===== src/rtl/game_tick_sequencer.sv =====
// rtl/game_tick_sequencer.sv - per-tick ghost collision / dot eat sequencer and game state owner
module game_tick_sequencer #(
  parameter int XW             = 10,
  parameter int YW             = 9,
  parameter int TILE_SIZE      = 16,
  parameter int TILE_COLS      = 40,
  parameter int AW             = 11,
  parameter int SCORE_W        = 20,
  parameter int MAX_DOTS       = 300,
  parameter int POWER_TIME     = 10,
  parameter int DOT_POINTS     = 10,
  parameter int BIGDOT_POINTS  = 50,
  parameter int GHOST_POINTS   = 200
) (
  input  logic               clk,
  input  logic               reset,
  input  logic               tick,
  input  logic               start,
  input  logic [XW-1:0]      player_x,
  input  logic [YW-1:0]      player_y,
  input  logic [4*XW-1:0]    ghost_x,
  input  logic [4*YW-1:0]    ghost_y,
  output logic [AW-1:0]      dot_addr,
  input  logic [1:0]         dot_rd_data,
  output logic               dot_wr_en,
  output logic [3:0]         ghost_respawn,
  output logic [3:0]         ghost_move_en,
  output logic [2:0]         game_state,
  output logic [SCORE_W-1:0] score,
  output logic               busy,
  output logic               done
);

  localparam int TS    = $clog2(TILE_SIZE);
  localparam int ATE_W = $clog2(MAX_DOTS + 1);
  localparam int PW    = $clog2(POWER_TIME + 1);

  localparam logic [2:0] GS_STANDBY  = 3'd0;
  localparam logic [2:0] GS_PLAYING  = 3'd1;
  localparam logic [2:0] GS_POWER    = 3'd2;
  localparam logic [2:0] GS_GAMEOVER = 3'd3;
  localparam logic [2:0] GS_WIN      = 3'd4;

  localparam logic signed [XW:0] TSX  = (XW+1)'(TILE_SIZE);
  localparam logic signed [XW:0] NTSX = -TSX;
  localparam logic signed [YW:0] TSY  = (YW+1)'(TILE_SIZE);
  localparam logic signed [YW:0] NTSY = -TSY;

  localparam logic [SCORE_W:0] DOT_INC   = (SCORE_W+1)'(DOT_POINTS);
  localparam logic [SCORE_W:0] BIG_INC   = (SCORE_W+1)'(BIGDOT_POINTS);
  localparam logic [SCORE_W:0] GHOST_INC = (SCORE_W+1)'(GHOST_POINTS);
  localparam logic [ATE_W-1:0] MAX_ATE   = ATE_W'(MAX_DOTS);
  localparam logic [PW-1:0]    PT        = PW'(POWER_TIME);

  typedef enum logic [2:0] {
    S_IDLE, S_C0, S_C1, S_C2, S_C3, S_DOT_RD, S_DOT_EVAL, S_FINISH
  } seq_t;

  seq_t              seq_q, seq_d;
  logic [XW-1:0]     px_q;
  logic [YW-1:0]     py_q;
  logic [4*XW-1:0]   gx_q;
  logic [4*YW-1:0]   gy_q;
  logic [3:0]        respawned_q;
  logic              bigdot_q;
  logic [ATE_W-1:0]  ate_q;
  logic [PW-1:0]     pcnt_q;
  logic [3:0]        coll;
  logic [1:0]        gidx;
  logic              in_check;
  logic              hit;
  logic              abort;
  logic              eat;
  logic [AW-1:0]     tile_addr;

  function automatic logic [SCORE_W-1:0] sat_add(input logic [SCORE_W-1:0] a,
                                                 input logic [SCORE_W:0]   inc);
    logic [SCORE_W:0] sum;
    sum = {1'b0, a} + inc;
    return sum[SCORE_W] ? {SCORE_W{1'b1}} : sum[SCORE_W-1:0];
  endfunction

  // Overlap test per ghost against the snapshotted player position (signed distance).
  for (genvar g = 0; g < 4; g++) begin : g_coll
    logic signed [XW:0] dx;
    logic signed [YW:0] dy;
    assign dx = $signed({1'b0, gx_q[g*XW +: XW]}) - $signed({1'b0, px_q});
    assign dy = $signed({1'b0, gy_q[g*YW +: YW]}) - $signed({1'b0, py_q});
    assign coll[g] = (dx < TSX) && (dx > NTSX) && (dy < TSY) && (dy > NTSY);
  end

  assign tile_addr = AW'(py_q >> TS) * AW'(TILE_COLS) + AW'(px_q >> TS);

  // Select which ghost the current check state is looking at.
  always_comb begin
    in_check = 1'b1;
    gidx     = 2'd0;
    case (seq_q)
      S_C0:    gidx = 2'd0;
      S_C1:    gidx = 2'd1;
      S_C2:    gidx = 2'd2;
      S_C3:    gidx = 2'd3;
      default: in_check = 1'b0;
    endcase
  end

  assign hit   = in_check && coll[gidx];
  assign abort = hit && (game_state == GS_PLAYING);
  assign eat   = (seq_q == S_DOT_EVAL) && ((dot_rd_data == 2'b01) || (dot_rd_data == 2'b10));

  // Sequencer state register.
  always_ff @(posedge clk) begin
    if (reset) seq_q <= S_IDLE;
    else       seq_q <= seq_d;
  end

  // Sequencer next state: a fatal collision jumps straight to FINISH.
  always_comb begin
    seq_d = seq_q;
    case (seq_q)
      S_IDLE:     if (tick && ((game_state == GS_PLAYING) || (game_state == GS_POWER))) seq_d = S_C0;
      S_C0:       seq_d = abort ? S_FINISH : S_C1;
      S_C1:       seq_d = abort ? S_FINISH : S_C2;
      S_C2:       seq_d = abort ? S_FINISH : S_C3;
      S_C3:       seq_d = abort ? S_FINISH : S_DOT_RD;
      S_DOT_RD:   seq_d = S_DOT_EVAL;
      S_DOT_EVAL: seq_d = S_FINISH;
      S_FINISH:   seq_d = S_IDLE;
      default:    seq_d = S_IDLE;
    endcase
  end

  // Sequencer outputs; ghosts eaten this sequence are held back from moving.
  always_comb begin
    busy          = (seq_q != S_IDLE);
    done          = (seq_q == S_FINISH);
    dot_wr_en     = eat;
    ghost_move_en = 4'b0000;
    if ((seq_q == S_FINISH) && (game_state != GS_GAMEOVER)) ghost_move_en = ~respawned_q;
  end

  // Game datapath: snapshot, score, dot count, power countdown and game state.
  always_ff @(posedge clk) begin
    if (reset) begin
      game_state    <= GS_STANDBY;
      score         <= '0;
      ate_q         <= '0;
      pcnt_q        <= '0;
      dot_addr      <= '0;
      ghost_respawn <= '0;
      respawned_q   <= '0;
      bigdot_q      <= 1'b0;
      px_q          <= '0;
      py_q          <= '0;
      gx_q          <= '0;
      gy_q          <= '0;
    end else begin
      ghost_respawn <= '0;
      if ((seq_q == S_IDLE) && tick) begin
        if ((game_state == GS_STANDBY) && start) begin
          game_state <= GS_PLAYING;
        end else if ((game_state == GS_PLAYING) || (game_state == GS_POWER)) begin
          px_q        <= player_x;
          py_q        <= player_y;
          gx_q        <= ghost_x;
          gy_q        <= ghost_y;
          respawned_q <= '0;
          bigdot_q    <= 1'b0;
        end
      end
      if (hit) begin
        if (game_state == GS_POWER) begin
          ghost_respawn[gidx] <= 1'b1;
          respawned_q[gidx]   <= 1'b1;
          score               <= sat_add(score, GHOST_INC);
        end else if (game_state == GS_PLAYING) begin
          game_state <= GS_GAMEOVER;
        end
      end
      if ((seq_q == S_C3) && !abort) dot_addr <= tile_addr;
      if (eat) begin
        score <= sat_add(score, (dot_rd_data == 2'b10) ? BIG_INC : DOT_INC);
        if (ate_q < MAX_ATE) ate_q <= ate_q + 1'b1;
        if (dot_rd_data == 2'b10) begin
          pcnt_q     <= PT;
          game_state <= GS_POWER;
          bigdot_q   <= 1'b1;
        end
      end
      if ((seq_q == S_FINISH) && (game_state != GS_GAMEOVER)) begin
        if (ate_q == MAX_ATE) begin
          game_state <= GS_WIN;
        end else if ((game_state == GS_POWER) && !bigdot_q) begin
          if (pcnt_q != '0) pcnt_q     <= pcnt_q - 1'b1;
          else              game_state <= GS_PLAYING;
        end
      end
    end
  end

endmodule


===== config.mk =====
export PLATFORM = ihp-sg13g2
export DESIGN_NAME = game_tick_sequencer
export DESIGN_NICKNAME = d
export VERILOG_FILES = /design/src/rtl/game_tick_sequencer.sv
export SDC_FILE = /design/constraint.sdc
export NUM_CORES = 1
export LEC_CHECK = 0
export ABC_AREA = 1
export BUFFER_PORTS_ARGS = -buffer_cell sg13g2_buf_2
export CAP_MARGIN = 20
export CORE_AREA = 20 20 210 213
export CTS_CLUSTER_SIZE = 7
export DETAILED_ROUTE_END_ITERATION = 6
export DIE_AREA = 0 0 230 233
export GPL_TIMING_DRIVEN = 0
export PLACE_DENSITY = 0.89
export SLEW_MARGIN = 20
export SYNTH_ARGS = -nofsm -noshare
export SYNTH_HDL_FRONTEND = slang
export SYNTH_SLANG_ARGS = --single-unit

===== constraint.sdc =====
create_clock -name clk -period 2.1 [get_ports clk]
set_clock_uncertainty 0.1 [all_clocks]
set_input_delay 0.42 -clock clk [delete_from_list [all_inputs] [get_ports clk]]
set_output_delay 0.42 -clock clk [all_outputs]
set_load 0.01 [all_outputs]

# Word-level counts from Yosys, hierarchy flattened
# Cells that the tools add are included.
[classes]
bitwise_logic = 5
add_sub_neg = 13
multipliers = 1
n_mux = 47
eq_ne = 14
n_reduce_logical = 37
magnitude_cmp = 19
[ops]
columns = ["op", "n"]
rows = [
  ["2-to-1 mux 20 bit", 5],
  ["2-to-1 mux 4 bit", 13],
  ["greater-than comparator 11 x 5 -> 1 bit (second input constant)", 4],
  ["less-than comparator 11 x 6 -> 1 bit (second input constant)", 4],
  ["subtractor 10 x 10 -> 11 bit", 4],
  ["2-to-1 mux 3 bit", 14],
  ["greater-than comparator 10 x 5 -> 1 bit (second input constant)", 4],
  ["less-than comparator 10 x 6 -> 1 bit (second input constant)", 4],
  ["subtractor 9 x 9 -> 10 bit", 4],
  ["case mux 3 bit (8 select lines)", 1],
  ["logical AND 1 bit", 22],
  ["adder 20 x 6 -> 21 bit", 1],
  ["adder 20 x 8 -> 21 bit (second input constant)", 1],
  ["equality test 3 bit (second input constant)", 4],
  ["adder 11 x 6 -> 11 bit", 1],
  ["adder 9 x 1 -> 9 bit (second input constant)", 1],
  ["equality test 3 x 2 -> 1 bit (second input constant)", 3],
  ["equality test 9 bit (second input constant)", 1],
  ["less-than comparator 9 bit (second input constant)", 1],
  ["multiplier 5 x 3 -> 8 bit (second input constant)", 1],
  ["2-to-1 mux 1 bit", 8],
  ["equality test 3 x 1 -> 1 bit (second input constant)", 2],
  ["zero test 3 bit", 2],
  ["2-to-1 mux 6 bit", 1],
  ["other kinds (23)", 30],
]
[totals]
register_bits = 154
output_inout_bits = 45

# Longest topological paths before layout
# Gate-level depths: netlist of the first run.
[logic_depth]
depth_word = 15
ltp_mapped = 27

# Worst setup path after synthesis of the first run
# OpenSTA, ideal clock, no wires.
[synth_timing]
kind = "input-to-reg"
startpoint = "in dot_rd_data[1]"
endpoint = "reg score[18]"
slack_ps = 22
path_stages = 22
arrival_ps = 1856
cell_sequence = "nor2b_2 > inv_1 > nand2_1 > nand2_1 > nand2_1 > o21ai_1 > a21oi_2 > nand2_1 > nor2_2 > inv_1 > nor2_2 > inv_2 > nor2_2 > nand2_1 > nand2_1 > buf_1 > a21oi_1 > o21ai_1 > nand2_1 > nand2_2 > nand2_2 > nor2_2"
[synth_between]
elab_chain_cells = 5
[synth_rtl]
columns = ["element", "line", "rtl"]
rows = [
  ["start, declared", "24", "input logic [1:0] dot_rd_data,"],
  ["equality test 2 bit / equality test 2 x 1 -> 1 bit (equally long branches)", "109, 182", ""],
  ["2-to-1 mux 6 bit / logical OR 1 bit (equally long branches)", "182, 109", ""],
  ["adder 20 x 6 -> 21 bit / logical AND 1 bit (equally long branches)", "79, 109", ""],
  ["2-to-1 mux 20 bit / nonzero test 2 bit (equally long branches)", "n/a", ""],
  ["2-to-1 mux 20 bit / AND reduction 2 bit (equally long branches)", "n/a", ""],
  ["end signal, assigned", "175", "score <= sat_add(score, GHOST_INC);"],
  ["end signal, assigned", "182", "score <= sat_add(score, (dot_rd_data == 2'b10) ? BIG_INC : DOT_INC);"],
  ["end, declared", "29", "output logic [SCORE_W-1:0] score,"],
]
# Parallel ways exist; a longest one is shown, timed or not.
# A chain may end at the register's enable or synchronous reset.

# Worst setup path after layout of the first run
[layout_timing]
startpoint = "reg py_q[3]"
endpoint = "reg respawned_q[3]"
[layout_between]
elab_chain_cells = 8
[layout_rtl]
columns = ["element", "line", "rtl"]
rows = [
  ["start, declared", "61", "logic [YW-1:0] py_q;"],
  ["start signal, assigned", "164", "py_q <= player_y;"],
  ["subtractor 9 x 9 -> 10 bit", "88", "assign dy = $signed({1'b0, gy_q[g*YW +: YW]}) - $signed({1'b0, py_q});"],
  ["less-than comparator 10 x 6 -> 1 bit", "89", "assign coll[g] = (dx < TSX) && (dx > NTSX) && (dy < TSY) && (dy > NTSY);"],
  ["logical AND 1 bit (2 in a row)", "89", ""],
  ["binary-select mux 1 bit (select 2 bit) (*)", "107", "assign hit = in_check && coll[gidx];"],
  ["2-to-1 mux 1 bit (not written as such) (*)", "107", ""],
  ["logical AND 1 bit (*)", "107", ""],
  ["2-to-1 mux 4 bit (*)", "171", "if (hit) begin"],
  ["end signal, assigned", "151", "respawned_q <= '0;"],
  ["end signal, assigned", "167", "respawned_q <= '0;"],
  ["end signal, assigned by index", "174", "respawned_q[gidx] <= 1'b1;"],
  ["end, declared", "64", "logic [3:0] respawned_q;"],
]
# Every way passes the cells marked *; elsewhere a longest branch is shown, timed or not. The select of a mux whose other input is x is not followed.

==> impl_metrics.csv, run 1 <==
group,metric,value,unit
outcome,status,"finished, violations left",
outcome,violations,"fanout limit, setup timing",
clock_tree,ctsHtreeMaxLevel,5,
clock_tree,cts.path.max_buffers,3,
global_route,antenna_found_initial,0,
clock_tree,cts_tree,"built",
synth,ys_warn_count,1,
critical_path,cp-start-kind,"register",
clock_tree,cts_buffers,49,
power,combinationalPowerShare,28.7,%
synth,syn_inst,1562,
critical_path,r2r_cells,25,
synth,synth_area,19300,sq um
cells_and_area,antennaDiodeCount,0,
clock_tree,cts.sinks,154,
timing,max_freq,395,MHz
synth,yosysTopAreaCellShare,39.2,%
die,die_h,233,um
critical_path,r2r_start,"py_q[3]",
power,switching_share,28.2,%
power,powerDensity,442,nW/um^2
die,rows,50,
power,finalPower,10.9,mW
placement,placement.cell_area,22000,sq um
global_route,grt_overflow,0,
die,tap_cells,0,
critical_path,crit_path_end,"respawned_q[3]",
timing,finalSetupViolations,43,
drt,drt-vias-per-instance,5.84,
critical_path,worstPathRequired,2.23,ns
global_route,grtUsageTotal,11.9,%
critical_path,worstPathArrival,2.66,ns
clock_tree,clk_pin_slew,0.03,ns
die,start_util,53.8,%
placement,gp_congestion,0.522,
drt,firstDrtPassIters,5,
critical_path,path_depth,25,
placement,io_buffers,144,
timing,min_period,2.53,ns
timing,tightest_slew,0.260,ns
synth,ys_types,34,
min_path,min-delay-start,"ghost_x[3]",
critical_path,rr_endpoint,"respawned_q[3]",
cells_and_area,multi_input_area,10100,sq um
cells_and_area,drive_above_1_share,20.8,%
min_path,hold_class,"input pin to register",
cells_and_area,seqCellArea,7550,sq um
power,p_int,7.83,mW
global_route,grt_pass1_vias,10700,
synth,ys_seq_area_share,39.2,%
cells_and_area,synthToLayoutAreaGrowth,28.1,%
timing,hold_viol_final,0,
drt,wl,49700,um
power,leakagePower,872,nW
critical_path,cp-startpoint,"py_q[3]",
critical_path,crit_family,"simple AND/OR/NAND/NOR gates",
drt,drt_iter0_drc,762,
critical_path,endpoint_kind,"register",
timing,fanout_violations,1,
power,seqPwrFrac,40.7,%
critical_path,path_common_cell,"nand3_1",
synth,avgSynthCellArea,12.3,sq um
global_route,grt_pass1_wl,73900,um
timing,slew_violations,0,
cells_and_area,design_area,24700,sq um
clock_tree,root_buffer,"buf_8",
synth,synthTopCellsByArea,"dfrbpq_1 (39%), nand2_1 (9.9%), nor2_1 (8.4%)",
die,core,35800,sq um
drt,drc,0,
critical_path,crit_fanout,5,
drt,wl_per_cell,24.7,um
drt,via_count,11800,
timing,rsz0062_at_grt,"yes",
synth,yosys.area.top_type,"dfrbpq_1",
global_route,grt_max_degree,17,
timing,finalCritPeriodShare,120,%
critical_path,path_class,"register to register",
synth,ys_ff_latch,154,
placement,dp_hpwl,37400,um
cells_and_area,utilization,68.9,%
flow_run,maxCapViolations,0,
power,p_sw,3.07,mW
placement,pre_cts_ws,-0.537,ns
cells_and_area,n_fill_cell,1694,
cells_and_area,nets,2110,
timing,relSlewSlack,89.6,%
critical_path,crit_path_max_incr_delay,0.18,ns
critical_path,reg2reg_slack,-0.43,ns
drt,final_antenna_net_count,0,
critical_path,crit_buf_inv,5,
die,io_pins,146,
power,clkPwrFrac,30.5,%
timing,whs,0.107,ns
clock_tree,clk_latency,0.38,ns
die,die_area,53600,sq um
timing,worst_slack,-0.429,ns
power,ir_drop,12600,uV
critical_path,cpMaxStageDelayCell,"dfrbpq_1",
die,die_w,230,um
[layout by cell type, fill, tap and decap left out, types with 20 or more instances in the layout]
master and instances:
nor3_1 21, a21oi_1 132, buf_8 47, nand2b_1 20, nand2_1 224, dfrbpq_1 150
nand2_2 78, nor2_2 62, nor2_1 183, buf_16 22, nand3_1 107, buf_2 164
inv_1 223, xor2_1 21, tiehi 154, buf_1 119, o21ai_1 143, xnor2_1 49
[cell type report]
cell class	count	area share [%]
clock inverters	6	0.132
flip-flops and latches	154	30.6
repair buffers	245	9.78
plain buffers	63	2.48
multi-input cells	1109	41.0
inverters	233	5.34
tie cells	154	4.53
clock buffers	49	6.09
[per-stage QoR]
stage | TNS, ns | cells
floorplan | 0 | 1715
global placement | -5.03 | 1859
detailed placement | -15.69 | 1908
CTS | -10.99 | 1995
global route | -24.98 | 2013
finish | -14.96 | 2013
[logic make-up after synthesis]
| kind of cell | after synthesis | share of synthesized area [%] |
|---|---|---|
| simple gates | 743 | 31.3 |
| other cells | 1 | 0.0377 |
| xor+xnor | 70 | 5.27 |
| flops | 154 | 39.2 |
| buf+inv | 298 | 10.0 |
| compound gates | 296 | 14.2 |
[sequential cells by signal, indices dropped and copies added, names as in the netlist]
register	cells
ate_q	9
bigdot_q	1
dot_addr	11
game_state	3
ghost_respawn	4
gx_q	40
gy_q	36
pcnt_q	4
px_q	10
py_q	9
respawned_q	4
score	20
seq_q	3
[cell usage after synthesis (all sizes together)]
cell type / n
dfrbpq: 154
a221oi: 1
nand2: 302
nand4: 5
and3: 1
nand2b: 22
inv: 233
and4: 1
a22oi: 4
nor3: 21
and2: 5
tiehi: 1
nand3: 107
o21ai: 143
buf: 65
nand3b: 7
a21o: 2
nor4: 3
xnor2: 49
xor2: 21
a21oi: 146
nor2b: 23
nor2: 245
or2: 1
[repair_timing]
| item | in CTS | in global routing |
|---|---|---|
| gates cloned | 0 | 0 |
| hold buffers | 0 | 0 |
| setup buffers | 32 | 21 |
| endpoints found under the setup margin | 47 | 87 |
| pin swaps | 27 | 55 |
| resized for setup | 61 | 97 |
[tightest hold or removal path, cell delays in order]
cell and delay, ns:
buf_2 0.06, inv_1 0.03, a21oi_1 0.05
[worst min path at each step]
stage | slack (ns) | cells past startpoint | end
finish | 0.11 | 3 | gx_q[3]
global route | 0.06 | 3 | gx_q[3]
CTS | 0.09 | 3 | gx_q[21]
detailed placement | 0.19 | 2 | score[0]
global placement | 0.19 | 2 | respawned_q[3]
floorplan | 0.17 | 2 | ate_q[2]
[power groups by stage]
| stage | Sequential, mW | Combinational, mW | Clock, mW |
|---|---|---|---|
| 6_report | 4.44 | 3.13 | 3.33 |
| 5_1_grt | 4.46 | 3.43 | 3.47 |
| 4_1_cts | 4.43 | 2.87 | 3.33 |
| 3_5_place_dp | 4.46 | 2.75 | 0 |
| 3_3_place_gp | 4.45 | 2.56 | 0 |
| 2_1_floorplan | 4.43 | 2.09 | 0 |
[per-layer routing]
layer / wire [um] / global-route usage, % / part of all wire, % / vias to the layer above
Metal1: - / - / - / 5798
Metal2: 25300 / 30.9 / 51 / 5246
Metal3: 19300 / 16.7 / 39 / 703
Metal4: 5050 / 1.61 / 10 / 11
Metal5: 65 / 0 / 0.13 / -
Note: power is estimated with default switching activity, not from simulation.
==> run 2, diff against run 1 <==
Settings changed: BUFFER_PORTS_ARGS -buffer_cell sg13g2_buf_2 to -buffer_cell sg13g2_buf_4.
==> run 2 against run 1 <==
Against the previous run:
- count of clock-buffer cells in the layout is the same
- core utilization up 1.8 points
- setup slack better by 0.066 ns
- total power grew 0.49%
- the flow still finishes with violations (fanout limit, setup timing)
- non-clock buffer count down 11
- first-iteration DRC count up 16%
- cell area up 2.6%
- register-to-register slack better by 0.07 ns
==> impl_metrics.csv, run 2 (synthesis results as in run 1) <==
group,metric,value,unit
cells_and_area,drive_above_1_share,20.3,%
cells_and_area,largestRegisters,"gx_q: 40 flops, gy_q: 36 flops, score: 20 flops",
cells_and_area,largest_reg_flops,40,
global_route,grtUsageTotal,12.0,%
timing,whs,0.112,ns
timing,max_freq,406,MHz
timing,finalSetupViolations,43,
power,finalPower,11.0,mW
placement,gp_congestion,0.523,
die,start_util,53.8,%
critical_path,cp-start-kind,"register",
cells_and_area,layout_commonest_cell,"nand2_1",
timing,worst_slack,-0.363,ns
drt,drc,0,
min_path,hold_class,"input pin to register",
global_route,grt_use_metal3,16.8,%
critical_path,r2r_start,"py_q[1]",
clock_tree,clk_pin_slew,0.03,ns
clock_tree,cts_buffers,49,
die,die_h,233,um
drt,wl,49400,um
global_route,grt_overflow,0,
outcome,status,"finished, violations left",
critical_path,r2r_cells,22,
critical_path,worstPathArrival,2.59,ns
power,ir_drop,8560,uV
timing,relSlewSlack,89.1,%
power,leakagePower,852,nW
critical_path,path_common_cell,"nand3_1",
critical_path,crit_fanout,6,
cells_and_area,nets,2099,
timing,rsz0062_at_grt,"yes",
die,tap_cells,0,
clock_tree,hold_buffers,0,
placement,dp_hpwl,37300,um
global_route,grt_pass1_wl,74400,um
critical_path,reg2reg_slack,-0.36,ns
clock_tree,cts.sinks,154,
placement,pre_cts_ws,-0.532,ns
die,io_pins,146,
flow_run,maxCapViolations,0,
die,die_w,230,um
timing,min_period,2.46,ns
timing,hold_viol_final,0,
critical_path,cpMaxStageDelayCell,"dfrbpq_2",
critical_path,worstPathRequired,2.23,ns
drt,drt_iter0_drc,883,
global_route,antenna_found_initial,0,
critical_path,rr_endpoint,"respawned_q[3]",
placement,io_buffers,144,
die,rows,50,
drt,firstDrtPassIters,5,
global_route,grt_use_metal4,0.702,%
die,die_area,53600,sq um
global_route,grt_max_degree,17,
timing,fanout_violations,1,
global_route,grt_pass1_vias,10800,
cells_and_area,antennaDiodeCount,0,
die,core,35800,sq um
critical_path,endpoint_kind,"register",
cells_and_area,regMostFlops,"gx_q",
clock_tree,cts_tree,"built",
cells_and_area,n_fill_cell,1663,
timing,slew_violations,0,
cells_and_area,layout_common_cells,"nand2_1 (227), inv_1 (222), nor2_1 (191)",
drt,final_antenna_net_count,0,
drt,drt-vias-per-instance,5.78,
timing,finalCritPeriodShare,117,%
drt,wl_per_cell,24.7,um
critical_path,path_class,"register to register",
timing,tightest_slew,0.272,ns
clock_tree,cts.path.max_buffers,3,
critical_path,crit_path_end,"respawned_q[3]",
global_route,use_metal2,32.0,%
outcome,violations,"fanout limit, setup timing",
clock_tree,clk_latency,0.37,ns
clock_tree,root_buffer,"buf_8",
cells_and_area,synthToLayoutAreaGrowth,31.5,%
critical_path,crit_path_max_incr_delay,0.25,ns
drt,via_count,11600,
critical_path,cp-startpoint,"py_q[1]",
global_route,top_usage_layer,"Metal2",
clock_tree,ctsHtreeMaxLevel,5,
critical_path,path_cells,"inv_4, o21ai_1, nand2_1, nand2_2, nand3_1, nand3_1, buf_1, nand2_1, xnor2_1, nor2_1, nand3_1, nor2b_2, nor2_1, nand2_1, nand3_1, nand3_1, buf_4, buf_8, buf_16, nor2_2, nand2_2, o21ai_1",
power,powerDensity,433,nW/um^2
## run 2: cell types whose count changed in the layout (fill, tap and decap cells not counted), moves of 8 or more
| cell | delta |
|---|---|
| buf_2 | -150 |
| buf_4 | +144 |
| nor2_1 | +8 |
| nor2_2 | -8 |
## run 2: worst min-delay path by stage
stage | from | endpoint | cells after the start
after CTS | ghost_x[23] | gx_q[23] | 3
after detailed placement | ate_q[2] | ate_q[2] | 2
after floorplan | ate_q[2] | ate_q[2] | 2
final | ghost_y[14] | gy_q[14] | 3
after global placement | respawned_q[3] | respawned_q[3] | 2
after global routing | ghost_y[21] | gy_q[21] | 3
## run 2: critical path, delay by kind of cell, from the launching register on
family,cells,cell delay [ns]
flip-flops,1,0.25
XOR/XNOR,1,0.12
buffers and inverters,5,0.40
AO/OA/AOI/OAI,2,0.20
AND/OR/NAND/NOR,14,1.23
## run 2: where the power goes
group          switching (mW)  internal, mW  total (mW)
clock                    1.03          2.27        3.30
sequential              0.118          4.33        4.45
combinational            1.91          1.30        3.21
total                    3.06          7.89        11.0
## run 2: what timing repair did
| action | in CTS | in global routing |
|---|---|---|
| setup buffers | 23 | 19 |
| pin swaps | 47 | 64 |
| gates resized for setup | 69 | 73 |
| endpoints found under the setup margin | 48 | 80 |
## run 2: per-stage QoR
stage               std cells  TNS, ns  instance area (sq um)  utilization [%]
global placement         1859    -5.39                  22500             62.7
CTS                      1986    -9.90                  24900             69.6
global route             2002   -22.23                  25300             70.7
detailed placement       1908   -15.01                  22800             63.7
finish                   2002   -12.83                  25300             70.7
floorplan                1715        0                  20400                -
## run 2: cell type report
class	count	area (sq um)	area share (%)
multi-input combinational	1109	10100	39.9
sequential	154	7560	29.8
timing repair buffer	234	3070	12.1
clock buffer	49	1500	5.94
inverter	233	1330	5.24
tie	154	1120	4.41
buffer	63	613	2.42
clock inverter	6	32.7	0.129
## run 2: layer usage
layer,wire length [um],share of wire (%)
Metal3,19300,39
Metal4,4850,9.8
Metal2,25300,51
Metal5,40,0.081
==> run 3, diff against run 2 <==
Settings changed: MAX_ROUTING_LAYER set to Metal4, SKIP_CTS_REPAIR_TIMING set to 1.
==> run 3 against run 2 <==
Against the previous run:
- the flow still finishes with violations (fanout limit, setup timing)
- via count up 0.47%
- combinational power about the same
- maximum frequency down 2.8%
- flip-flop and latch count unchanged
- critical path type unchanged
- largest cell class unchanged
- highest routed layer is now Metal4
==> impl_metrics.csv, run 3 (synthesis results as in run 1) <==
group,metric,value,unit
placement,io_buffers,144,
placement,gp_congestion,0.649,
timing,min_period,2.53,ns
timing,finalSetupViolations,43,
drt,firstDrtPassIters,5,
die,io_pins,146,
die,die_area,53600,sq um
global_route,grtUsageTotal,16.2,%
critical_path,r2r_cells,24,
die,die_h,233,um
cells_and_area,seqCellArea,7560,sq um
timing,tightest_slew,0.292,ns
outcome,violations,"fanout limit, setup timing",
min_path,hold_class,"input pin to register",
power,ir_drop,9260,uV
cells_and_area,regMostFlops,"gx_q",
cells_and_area,antennaDiodeCount,0,
cells_and_area,largest_reg_flops,40,
timing,rsz0062_at_grt,"yes",
global_route,antenna_found_initial,0,
critical_path,endpoint_kind,"register",
timing,relSlewSlack,88.3,%
clock_tree,root_buffer,"buf_8",
power,finalPower,10.9,mW
cells_and_area,layout_common_cells,"nand2_1 (226), inv_1 (225), nor2_1 (196)",
global_route,grt_pass1_vias,10700,
cells_and_area,n_fill_cell,1677,
drt,via_count,11600,
cells_and_area,largestRegisters,"gx_q: 40 flops, gy_q: 36 flops, score: 20 flops",
drt,drc,0,
cells_and_area,nets,2094,
outcome,status,"finished, violations left",
die,tap_cells,0,
clock_tree,cts.sinks,154,
global_route,grt_max_degree,17,
drt,wl,50100,um
die,core,35800,sq um
clock_tree,cts_buffers,49,
timing,worst_slack,-0.434,ns
timing,hold_viol_final,0,
placement,dp_hpwl,37300,um
timing,fin_tns_setup,-13.26,ns
global_route,grt_pass1_wl,72900,um
timing,fanout_violations,1,
placement,placement.cell_area,22800,sq um
critical_path,worstPathRequired,2.22,ns
cells_and_area,design_area,25200,sq um
global_route,grt_overflow,0,
timing,max_freq,395,MHz
die,die_w,230,um
critical_path,cp-start-kind,"register",
die,start_util,53.8,%
critical_path,path_class,"register to register",
clock_tree,cts.path.max_buffers,3,
clock_tree,clk_pin_slew,0.03,ns
cells_and_area,layout_commonest_cell,"nand2_1",
power,powerDensity,434,nW/um^2
cells_and_area,synthToLayoutAreaGrowth,30.8,%
flow_run,maxCapViolations,0,
placement,place_inst,1908,
drt,drt_iter0_drc,942,
timing,finalCritPeriodShare,121,%
cells_and_area,drive_above_1_share,19.8,%
critical_path,worstPathArrival,2.66,ns
cells_and_area,multi_input_area,10100,sq um
drt,drt-vias-per-instance,5.82,
critical_path,crit_fanout,7,
clock_tree,ctsHtreeMaxLevel,5,
cells_and_area,utilization,70.3,%
die,rows,50,
clock_tree,cts_tree,"built",
min_path,hold_depth,3,
timing,slew_violations,0,
drt,wl_per_cell,25.1,um
drt,final_antenna_net_count,0,
cells_and_area,instances_no_fill,1997,
clock_tree,clk_latency,0.38,ns
power,leakagePower,857,nW
run 3: cell count changes in the layout (fill, tap and decap cells not counted), moves of 2 or more:
cell     previous run  this run
a21oi_1           131       133
a21oi_2            15        13
buf_1             116       112
buf_16             22        20
inv_1             222       225
inv_2              11         8
nor2_1            191       196
nor2_2             54        49
run 3: layer usage:
layer / routed length [um] / track usage (%) / up-vias
Metal3: 19400 / 16.6 / 737
Metal4: 4970 / 0.541 / 0
Metal1: - / - / 5754
Metal5: 0 / - / -
Metal2: 25700 / 31.3 / 5127
run 3: stage by stage:
stage	setup slack [ns]	hold WS, ns
finish	-0.434	0.102
global route	-0.625	0.0498
CTS	-0.599	0.0836
detailed placement	-0.532	0.192
global placement	-0.307	0.189
floorplan	0.0218	0.171
run 3: area by class of cell:
class	count	share of cell area (%)
timing repair buffer	229	11.8
buffer	63	2.47
clock buffer	49	5.97
multi-input combinational	1109	40.0
clock inverter	6	0.130
tie	154	4.44
inverter	233	5.25
sequential	154	30.0
run 3: final timing paths:
check                   to  slack [ns]        start
hold reg to reg   gx_q[19]        0.20     gx_q[19]
hold / removal    gy_q[21]        0.10  ghost_y[21]
setup reg to reg  score[4]       -0.43      py_q[3]
setup / recovery  score[4]       -0.43      py_q[3]
run 3: critical path, stage by stage (launching register included):
cell and delay, ns:
dfrbpq_2 0.19, buf_8 0.08, xor2_1 0.10, nor2_2 0.09, nand2_2 0.07, nand3_1 0.06, nand3_1 0.12, buf_1 0.10
nand2_1 0.05, xnor2_1 0.11, nor2b_1 0.13, nand2_1 0.07, o21ai_1 0.12, nand3_1 0.13, nor2_2 0.07, nor2_2 0.05
nor2b_2 0.06, nand3_1 0.09, buf_4 0.11, buf_8 0.08, buf_16 0.07, buf_4 0.09, nand3_1 0.04, nand2_1 0.08
nor2_1 0.12
run 3: report_power, final:
| group | internal, mW | switching (mW) |
|---|---|---|
| sequential | 4.33 | 0.116 |
| combinational | 1.27 | 1.91 |
| clock | 2.27 | 1.04 |
